**config.mk**
```make
export PLATFORM = asap7
export DESIGN_NAME = writeback_arbiter
export DESIGN_NICKNAME = d
export VERILOG_FILES = /design/src/rtl/wb_pkg.sv /design/src/rtl/rr_arbiter.sv /design/src/rtl/writeback_arbiter.sv
export SDC_FILE = /design/constraint.sdc
export NUM_CORES = 1
export LEC_CHECK = 0
export ABC_AREA = 0
export CAP_MARGIN = 20
export CORE_MARGIN = 0.75
export CORE_UTILIZATION = 68
export CORNER = WC
export DETAILED_ROUTE_END_ITERATION = 12
export DONT_BUFFER_PORTS = 1
export PLACE_DENSITY = 0.88
export SLEW_MARGIN = 25
export SYNTH_ARGS = -nofsm -noshare
export SYNTH_HDL_FRONTEND = slang
export SYNTH_SLANG_ARGS = --single-unit
```
**constraint.sdc**
```tcl
# times in ps, capacitances in fF
create_clock -name clk -period 1285 [get_ports clk]
set_input_delay 0 -clock clk [delete_from_list [all_inputs] [get_ports clk]]
set_output_delay 0 -clock clk [all_outputs]
set_load 1 [all_outputs]
```
**src/rtl/wb_pkg.sv**
```systemverilog
// Shared types and constants for the write-back arbiter.
//   WB_XLEN / WB_NREGS / WB_ADDR_W : default result width, register count, address width
//   ZERO_REG                       : hard-wired zero register; results aimed at it are dropped
//   wb_entry_t                     : one buffered result {rd, data} at the default widths
package wb_pkg;

    localparam int unsigned WB_XLEN   = 32;
    localparam int unsigned WB_NREGS  = 32;
    localparam int unsigned WB_ADDR_W = $clog2(WB_NREGS);
    localparam int unsigned ZERO_REG  = 0;

    typedef struct packed {
        logic [WB_ADDR_W-1:0] rd;
        logic [WB_XLEN-1:0]   data;
    } wb_entry_t;

endpackage

```
**src/rtl/rr_arbiter.sv**
```systemverilog
// Round-robin arbiter with an internal priority pointer.
//   clk, reset : clock and synchronous active-high reset (pointer -> 0)
//   req        : per-requester request
//   advance    : allow the pointer to move past this cycle's winner
//   grant      : one-hot grant, first requester at or after the pointer
//   any        : some requester was granted
module rr_arbiter #(
    parameter int unsigned N = 3
) (
    input  logic         clk,
    input  logic         reset,
    input  logic [N-1:0] req,
    input  logic         advance,
    output logic [N-1:0] grant,
    output logic         any
);

    localparam int unsigned PTR_W = (N > 1) ? $clog2(N) : 1;

    logic [PTR_W-1:0] ptr_q, ptr_d;
    int unsigned      idx;

    always_comb begin
        grant = '0;
        any   = 1'b0;
        ptr_d = ptr_q;
        idx   = 0;
        for (int unsigned off = 0; off < N; off++) begin
            idx = 32'(ptr_q) + off;
            if (idx >= N) begin
                idx = idx - N;
            end
            if (!any && req[idx]) begin
                grant[idx] = 1'b1;
                any        = 1'b1;
                ptr_d      = (idx == N - 1) ? '0 : PTR_W'(idx + 1);
            end
        end
        if (!advance) begin
            ptr_d = ptr_q;
        end
    end

    always_ff @(posedge clk) begin
        if (reset) begin
            ptr_q <= '0;
        end else begin
            ptr_q <= ptr_d;
        end
    end

endmodule

```
**src/rtl/writeback_arbiter.sv**
```systemverilog
// Write-back arbiter: buffers one completed result per functional unit, round-robin
// arbitrates them onto the single register-file write port and pulses the scoreboard
// clear for the same register in the same cycle as the write.
//   clk, reset        : clock, synchronous active-high reset
//   flush             : drop every buffered result; no grant this cycle
//   src_valid/ready   : per-source handshake; src_rd / src_data carry the result
//   rf_we/waddr/wdata : registered register-file write
//   sb_clear/sb_addr  : registered scoreboard clear, identical timing and address to the write
//   pending           : number of occupied holding slots after the last edge
module writeback_arbiter
    import wb_pkg::*;
#(
    parameter int unsigned NUM_SRC = 3,
    parameter int unsigned XLEN    = WB_XLEN,
    parameter int unsigned NREGS   = WB_NREGS,
    localparam int unsigned ADDR_W = $clog2(NREGS),
    localparam int unsigned CNT_W  = $clog2(NUM_SRC + 1)
) (
    input  logic                             clk,
    input  logic                             reset,
    input  logic                             flush,
    input  logic [NUM_SRC-1:0]               src_valid,
    output logic [NUM_SRC-1:0]               src_ready,
    input  logic [NUM_SRC-1:0][ADDR_W-1:0]   src_rd,
    input  logic [NUM_SRC-1:0][XLEN-1:0]     src_data,
    output logic                             rf_we,
    output logic [ADDR_W-1:0]                rf_waddr,
    output logic [XLEN-1:0]                  rf_wdata,
    output logic                             sb_clear,
    output logic [ADDR_W-1:0]                sb_addr,
    output logic [CNT_W-1:0]                 pending
);

    logic [NUM_SRC-1:0]             hold_valid_q, hold_valid_d;
    logic [NUM_SRC-1:0][ADDR_W-1:0] hold_rd_q, hold_rd_d;
    logic [NUM_SRC-1:0][XLEN-1:0]   hold_data_q, hold_data_d;

    logic                           rf_we_q, rf_we_d;
    logic [ADDR_W-1:0]              rf_waddr_q, rf_waddr_d;
    logic [XLEN-1:0]                rf_wdata_q, rf_wdata_d;
    logic [CNT_W-1:0]               pending_q, pending_d;

    logic [NUM_SRC-1:0]             arb_req;
    logic [NUM_SRC-1:0]             grant;
    logic                           grant_any;
    logic [NUM_SRC-1:0]             accept;

    // Flush suppresses arbitration so buffered results are dropped rather than written.
    assign arb_req = flush ? '0 : hold_valid_q;

    rr_arbiter #(
        .N (NUM_SRC)
    ) u_rr_arbiter (
        .clk     (clk),
        .reset   (reset),
        .req     (arb_req),
        .advance (!flush),
        .grant   (grant),
        .any     (grant_any)
    );

    // A slot being granted this cycle can take a new result at the same edge.
    assign src_ready = (reset || flush) ? '0 : (~hold_valid_q | grant);
    assign accept    = src_valid & src_ready;

    always_comb begin
        hold_valid_d = hold_valid_q;
        hold_rd_d    = hold_rd_q;
        hold_data_d  = hold_data_q;
        for (int unsigned i = 0; i < NUM_SRC; i++) begin
            if (accept[i] && (src_rd[i] != ADDR_W'(ZERO_REG))) begin
                hold_valid_d[i] = 1'b1;
                hold_rd_d[i]    = src_rd[i];
                hold_data_d[i]  = src_data[i];
            end else if (grant[i]) begin
                // Also covers an x0 result arriving on a draining slot: it is simply lost.
                hold_valid_d[i] = 1'b0;
            end
        end
        if (flush) begin
            hold_valid_d = '0;
        end
    end

    always_comb begin
        rf_we_d    = grant_any;
        rf_waddr_d = rf_waddr_q;
        rf_wdata_d = rf_wdata_q;
        for (int unsigned i = 0; i < NUM_SRC; i++) begin
            if (grant[i]) begin
                rf_waddr_d = hold_rd_q[i];
                rf_wdata_d = hold_data_q[i];
            end
        end
    end

    always_comb begin
        pending_d = '0;
        for (int unsigned i = 0; i < NUM_SRC; i++) begin
            pending_d = pending_d + CNT_W'(hold_valid_d[i]);
        end
    end

    always_ff @(posedge clk) begin
        if (reset) begin
            hold_valid_q <= '0;
            hold_rd_q    <= '0;
            hold_data_q  <= '0;
            rf_we_q      <= 1'b0;
            rf_waddr_q   <= '0;
            rf_wdata_q   <= '0;
            pending_q    <= '0;
        end else begin
            hold_valid_q <= hold_valid_d;
            hold_rd_q    <= hold_rd_d;
            hold_data_q  <= hold_data_d;
            rf_we_q      <= rf_we_d;
            rf_waddr_q   <= rf_waddr_d;
            rf_wdata_q   <= rf_wdata_d;
            pending_q    <= pending_d;
        end
    end

    assign rf_we    = rf_we_q;
    assign rf_waddr = rf_waddr_q;
    assign rf_wdata = rf_wdata_q;
    // The clear shares the write flops so the two can never drift apart.
    assign sb_clear = rf_we_q;
    assign sb_addr  = rf_waddr_q;
    assign pending  = pending_q;

endmodule
```
==> flow_metrics.py, run 1 <==
metrics = {
    "outcome": {
        "status": "complete, but fails checks",
        "violations": "hold timing",
    },
    "sta": {
        "finalCriticalPeriod_ps": 790,
        "fin_hold_ws_ps": -48.0,
        "relSlewSlack_pct": 24.6,
        "max_freq_ghz": 1.27,
        "final.period_utilization_pct": 61.5,
        "setup_viol": 0,
        "setup-tns-final_ps": 0,
        "rsz0062_at_grt": "false",
        "finalWorstSetupSlack_ps": 495,
        "skew_ps": 8.77,
        "tightest_slew_ps": 241,
        "slew_viol_final": 0,
        "hold_viol_final": 48,
    },
    "global_route": {
        "grt.overflow.total": 0,
        "grt_usage_pct": 13.3,
        "grt_pass1_wl_um": 3620,
        "grt_max_degree": 67,
        "first_global_vias": 7374,
    },
    "layout": {
        "syn_to_final_growth_pct": 18.6,
        "drive_gt1_share_pct": 51.5,
        "nNetsFinal": 1275,
        "antennaDiodeCount": 0,
    },
    "setup_path": {
        "reg2reg_from": "u_rr_arbiter.ptr_q[1]$_SDFFE_PP0P_",
        "cp_max_fo": 38,
        "r2r_cells": 9,
        "critPathLaunchType": "flop",
        "arrival_ps": 899,
        "r2r_end": "pending[0]$_SDFF_PP0_",
        "crit_required_ps": 1394,
        "end_kind": "flop",
        "cp-endpoint": "pending[0]$_SDFF_PP0_",
        "path_class": "flop to flop",
        "r2r_slack_ps": 495,
        "setup.worst_path.start": "u_rr_arbiter.ptr_q[1]$_SDFFE_PP0P_",
    },
    "logic_synthesis": {
        "ys_top_cells_by_count": "DFFHQNx1, INVx1, BUFx2",
        "netlist_instances": 927,
        "yosysWarnings": 1,
        "synthArstFlopShare_pct": 0,
        "synth_cell_types": 31,
        "synth_area_leaders": "DFFHQNx1, OA211x2, AO21x1",
        "syn_nets": 1045,
        "synth.top_cell.area_share_pct": 39.1,
        "yosysSeqAreaShare_pct": 39.1,
        "synth-seq-cells": 156,
        "dominantRegCellSynth": "DFFHQNx1",
        "avgSynthCellArea_um2": 0.126,
        "syn-cell-area_um2": 116,
        "post-synth-top-area-cell": "DFFHQNx1",
        "yosysMostFrequentCell": "DFFHQNx1",
    },
    "routing": {
        "wl_m3_um": 1400,
        "first_pass_iters": 4,
        "drtIter0Drc": 223,
        "viasPerCell": 7.55,
        "drcViolationCount": 0,
        "wirelength_um": 2870,
        "wl_m4_um": 411,
        "postRouteAntennaNets": 0,
        "wirelength_m2_um": 930,
        "num_vias": 9556,
        "highest_layer": "M5",
        "routedWlPerCell_um": 2.27,
    },
    "cts": {
        "ctsResizeCount": 0,
        "htreeDepth": 4,
        "hold_buffers": 175,
        "cts.sinks": 156,
        "cts_setup_buffers": 0,
        "clk_latency_ps": 124,
        "path_clk_slew_ps": 25,
        "cts_tree": "built",
        "numCtsBuffers": 17,
        "cts-root-buf": "BUFx4",
        "cts.path.max_buffers": 2,
    },
    "placed_design": {
        "dp_hpwl_um": 1520,
        "placement.io_buffers": 0,
        "pre_cts_slack_ps": 551,
        "gp_congestion": 0.591,
    },
    "floorplan": {
        "die_y_um": 14.6,
        "std_cell_rows": 48,
        "dieArea_um2": 213,
        "coreArea_um2": 169,
        "die_w_um": 14.6,
        "start_util_pct": 68.7,
        "io_pins": 166,
    },
    "pwr": {
        "total_power_w": 0.000292,
        "peakVddDrop_uv": 1040,
        "p_leak_nw": 1890,
        "power_density_nw_per_um2": 2120,
    },
    "hold_path": {
        "hold_path.class": "input pin to flop",
    },
    "run": {
        "cap_violations": 0,
    },
}
power by group:
part / internal [W] / leakage [nW] / switching [W] / total (W)
clock: 0.0000809 / 135 / 0.0000437 / 0.000125
combinational: 0.0000243 / 1340 / 0.0000170 / 0.0000426
sequential: 0.000121 / 411 / 0.00000332 / 0.000125
total: 0.000226 / 1890 / 0.0000640 / 0.000292
how the worst min path moves through the flow:
stage	end	startpoint	slack, ps	cells past startpoint
floorplan	hold_valid_q[0]$_SDFF_PP0_	reset	24	2
global placement	rf_we$_SDFF_PP0_	reset	-2	1
detailed placement	rf_we$_SDFF_PP0_	reset	-0.9	1
CTS	hold_rd_q[6]$_SDFFE_PP0P_	src_rd[6]	-100	1
global route	hold_rd_q[6]$_SDFFE_PP0P_	src_rd[6]	-52	3
finish	hold_data_q[37]$_SDFFE_PP0P_	src_data[37]	-48	3
final cells by class:
| type | instances | area [µm²] |
|---|---|---|
| clock buffer | 29 | 6.25 |
| clock inverter | 3 | 0.248 |
| tap | 96 | 2.80 |
| multi-input combinational | 420 | 46.1 |
| sequential | 156 | 45.5 |
| inverter | 157 | 6.94 |
| fill | 570 | 31.3 |
| timing repair buffer | 405 | 30.2 |
flip-flops by register name (all words and copies together), names as in the netlist:
| register | flops |
|---|---|
| rf_we | 1 |
| hold_valid_q | 3 |
| rf_waddr | 5 |
| u_rr_arbiter.ptr_q | 2 |
| hold_rd_q | 15 |
| hold_data_q | 96 |
| rf_wdata | 32 |
| pending | 2 |
per-stage QoR:
stage	hold WS, ps	std cells	util [%]	area [µm²]
after floorplan	24.2	927	-	116
after global placement	-1.60	841	60.3	102
after detailed placement	-0.949	841	60.3	102
after CTS	-99.8	1048	71.7	121
after global routing	-51.8	1266	81.5	138
final	-48.0	1266	81.5	138
per-layer routing:
layer  GRT usage [%]  vias up
M2              32.8     4914
M5              4.64        0
M7                 0        -
M6                 0        0
M1                 -     3503
M4              3.81      149
M3              24.4      990
critical path, stage by stage, from the launching register on:
cell,delay [ps]
DFFHQNx1,116
INVx2,36
OA211x2,70
OA31x2,102
NAND2x1,148
BUFx2,108
AOI21x1,39
FAx1,79
NOR2x1,23
BUFx2,31
kinds of logic after synthesis:
| group | count (synthesis) | share of synthesized area (%) |
|---|---|---|
| buffers and inverters | 351 | 21.3 |
| AOI/OAI and AO/OA | 347 | 33.7 |
| adders and majority gates | 2 | 0.288 |
| DFF | 156 | 39.1 |
| and+or+nand+nor | 71 | 5.56 |
cells in the final DEF, fill, tap and decap left out, drive strengths merged, types with 37 or more instances in the layout:
cell | synthesis | routed
AND2 | 45 | 45
AO221 | 40 | 40
AO21 | 108 | 108
BUF | 194 | 434
DFFHQN | 156 | 156
AO22 | 37 | 37
OA211 | 107 | 107
INV | 157 | 160
AOI21 | 43 | 43
(Power assumes the default switching activity.)
==> run 2, diff against run 1 <==
- CORE_UTILIZATION: 68 -> 63
- PLACE_DENSITY: 0.88 -> 0.82
- clock period: 1285 -> 794 ps (I/O delays scaled with it)
==> run 2 against run 1 <==
Against the previous run:
- the run still ends with hold timing unresolved
- clock skew is 4.6 ps higher
- routed wire length is 1.2% higher
- via count is 2.2% lower
- critical path depth is 1 higher
- highest routed layer unchanged
- register-to-register slack worse by 310 ps
- sequential share of layout area is 0.15 points higher
==> flow_metrics.py, run 2 (same netlist as run 1, synthesis figures left out) <==
metrics = {
    "placed_design": {
        "dp_hpwl_um": 1520,
        "placement.io_buffers": 0,
        "gp_congestion": 0.602,
    },
    "setup_path": {
        "critPathLaunchType": "flop",
        "crit_required_ps": 895,
        "crit_chain": "INVx3 > AO21x1 > AO221x2 > BUFx2 > AOI21x1 > BUFx2 > FAx1 > BUFx2 > NOR2x1 > BUFx2",
        "crit_family": "buffers and inverters",
        "path_class": "flop to flop",
        "r2r_end": "pending[0]$_SDFF_PP0_",
        "r2r_cells": 10,
        "setup.worst_path.start": "u_rr_arbiter.ptr_q[0]$_SDFFE_PP0P_",
        "critPathMaxStageDelay_ps": 111,
        "arrival_ps": 708,
        "cp_max_fo": 39,
        "r2r_slack_ps": 186,
        "path_buf_inv": 5,
        "crit_path_frequent_cell": "BUFx2",
        "crit_slowest_cell": "BUFx2",
        "reg2reg_from": "u_rr_arbiter.ptr_q[0]$_SDFFE_PP0P_",
        "end_kind": "flop",
    },
    "pwr": {
        "clockPowerShare_pct": 42.9,
        "pwr-share-seq_pct": 42.8,
        "power_density_nw_per_um2": 3440,
        "p_comb_share_pct": 14.4,
        "sw_frac_of_total_pct": 22.2,
        "p_leak_nw": 1890,
        "peakVddDrop_uv": 1600,
        "total_power_w": 0.000472,
        "p_int_w": 0.000365,
        "p_switching_w": 0.000105,
    },
    "hold_path": {
        "min_from": "src_data[37]",
        "worstHoldEndpoint": "hold_data_q[37]$_SDFFE_PP0P_",
        "holdPathStages": 3,
        "hold_path.class": "input pin to flop",
    },
    "cts": {
        "numCtsBuffers": 17,
        "cts_tree": "built",
        "cts-root-buf": "BUFx4",
        "path_clk_slew_ps": 25,
        "htreeDepth": 4,
        "ctsResizeCount": 0,
        "cts.sinks": 156,
        "cts.path.max_buffers": 2,
        "clk_latency_ps": 128,
    },
    "layout": {
        "fillers": 652,
        "drive_gt1_share_pct": 51.4,
        "largest_reg_flops": 96,
        "antennaDiodeCount": 0,
        "largest-register": "hold_data_q",
        "nNetsFinal": 1274,
        "syn_to_final_growth_pct": 18.1,
        "final_common_cell": "BUFx2",
        "final_cell_mix": "BUFx2, DFFHQNx1, INVx1, AO21x1, OA211x2",
        "final_core_utilization_pct": 75.1,
    },
    "routing": {
        "wirelength_um": 2900,
        "viasPerCell": 7.36,
        "num_vias": 9345,
        "routedWlPerCell_um": 2.29,
        "drcViolationCount": 0,
        "first_pass_iters": 6,
        "drtIter0Drc": 302,
        "postRouteAntennaNets": 0,
    },
    "sta": {
        "setup_viol": 0,
        "tightest_slew_ps": 236,
        "hold_viol_final": 60,
        "setup-tns-final_ps": 0,
        "rsz0062_at_grt": "false",
        "skew_ps": 13.4,
        "max_freq_ghz": 1.65,
        "final.period_utilization_pct": 76.5,
        "relSlewSlack_pct": 26.1,
        "fin_hold_ws_ps": -50.0,
        "finalCriticalPeriod_ps": 608,
        "slew_viol_final": 0,
    },
    "outcome": {
        "violations": "hold timing",
        "status": "complete, but fails checks",
    },
    "floorplan": {
        "std_cell_rows": 50,
        "coreArea_um2": 183,
        "die_w_um": 15.1,
        "io_pins": 166,
        "dieArea_um2": 228,
        "die_y_um": 15.1,
        "start_util_pct": 63.6,
    },
    "global_route": {
        "grt_max_degree": 68,
        "m2_usage_pct": 30.5,
        "top_usage_layer": "M2",
        "grt.overflow.total": 0,
        "grt_pass1_wl_um": 3690,
        "first_global_vias": 7534,
        "use_m3_pct": 22.8,
        "grt_usage_pct": 12.6,
        "use_m4_pct": 4.12,
    },
    "run": {
        "cap_violations": 0,
    },
}
[run 2: what timing repair did]
action | in CTS | in global routing
setup buffers | 0 | 0
hold buffers | 177 | 213
hold endpoints to repair | 156 | 111
[run 2: metal layers]
metal  up-vias  routed length (µm)
M5           0                 124
M6           0                   0
M7           -                   0
M3         948                1440
M1        3501                   -
M2        4747                 953
M4         149                 389
[run 2: how the worst max path moves through the flow]
stage	end	slack (ps)	cells past startpoint
global route	pending[0]$_SDFF_PP0_	162	10
global placement	rf_wdata[12]$_SDFFE_PP0P_	237	5
finish	pending[0]$_SDFF_PP0_	186	10
floorplan	pending[0]$_SDFF_PP0_	320	8
CTS	pending[0]$_SDFF_PP0_	187	10
detailed placement	rf_wdata[8]$_SDFFE_PP0P_	220	5
[run 2: area by class of cell]
class	instances	area [µm²]	area share, %
Multi-Input combinational cell	420	46.1	33.5
Timing Repair Buffer	404	29.5	21.4
Clock buffer	28	6.20	4.51
Tap cell	100	2.92	2.12
Sequential cell	156	45.5	33.1
Clock inverter	4	0.292	0.212
Inverter	157	6.94	5.05
[run 2: worst register-to-register path, stage by stage, from the launching register on]
cell and delay (ps):
DFFHQNx1 108, INVx3 38, AO21x1 45, AO221x2 52, BUFx2 112, AOI21x1 43
BUFx2 43, FAx1 62, BUFx2 38, NOR2x1 13, BUFx2 33
[run 2: metrics by stage]
step | hold slack (ps) | area (µm²) | worst slack (ps) | instances
detailed placement | -0.262 | 102 | 220 | 847
global route | -55.2 | 137 | 162 | 1269
global placement | -0.674 | 102 | 237 | 847
finish | -50.0 | 137 | 186 | 1269
floorplan | 24.2 | 116 | 320 | 927
CTS | -101 | 122 | 187 | 1056
[run 2: power by group through the flow]
stage | clock network [W] | registers (W) | logic [W]
after floorplan | 0 | 0.000206 | 0.0000489
after global placement | 0 | 0.000207 | 0.0000380
after detailed placement | 0 | 0.000207 | 0.0000387
after CTS | 0.000201 | 0.000202 | 0.0000513
after global routing | 0.000208 | 0.000202 | 0.0000703
final | 0.000202 | 0.000202 | 0.0000678
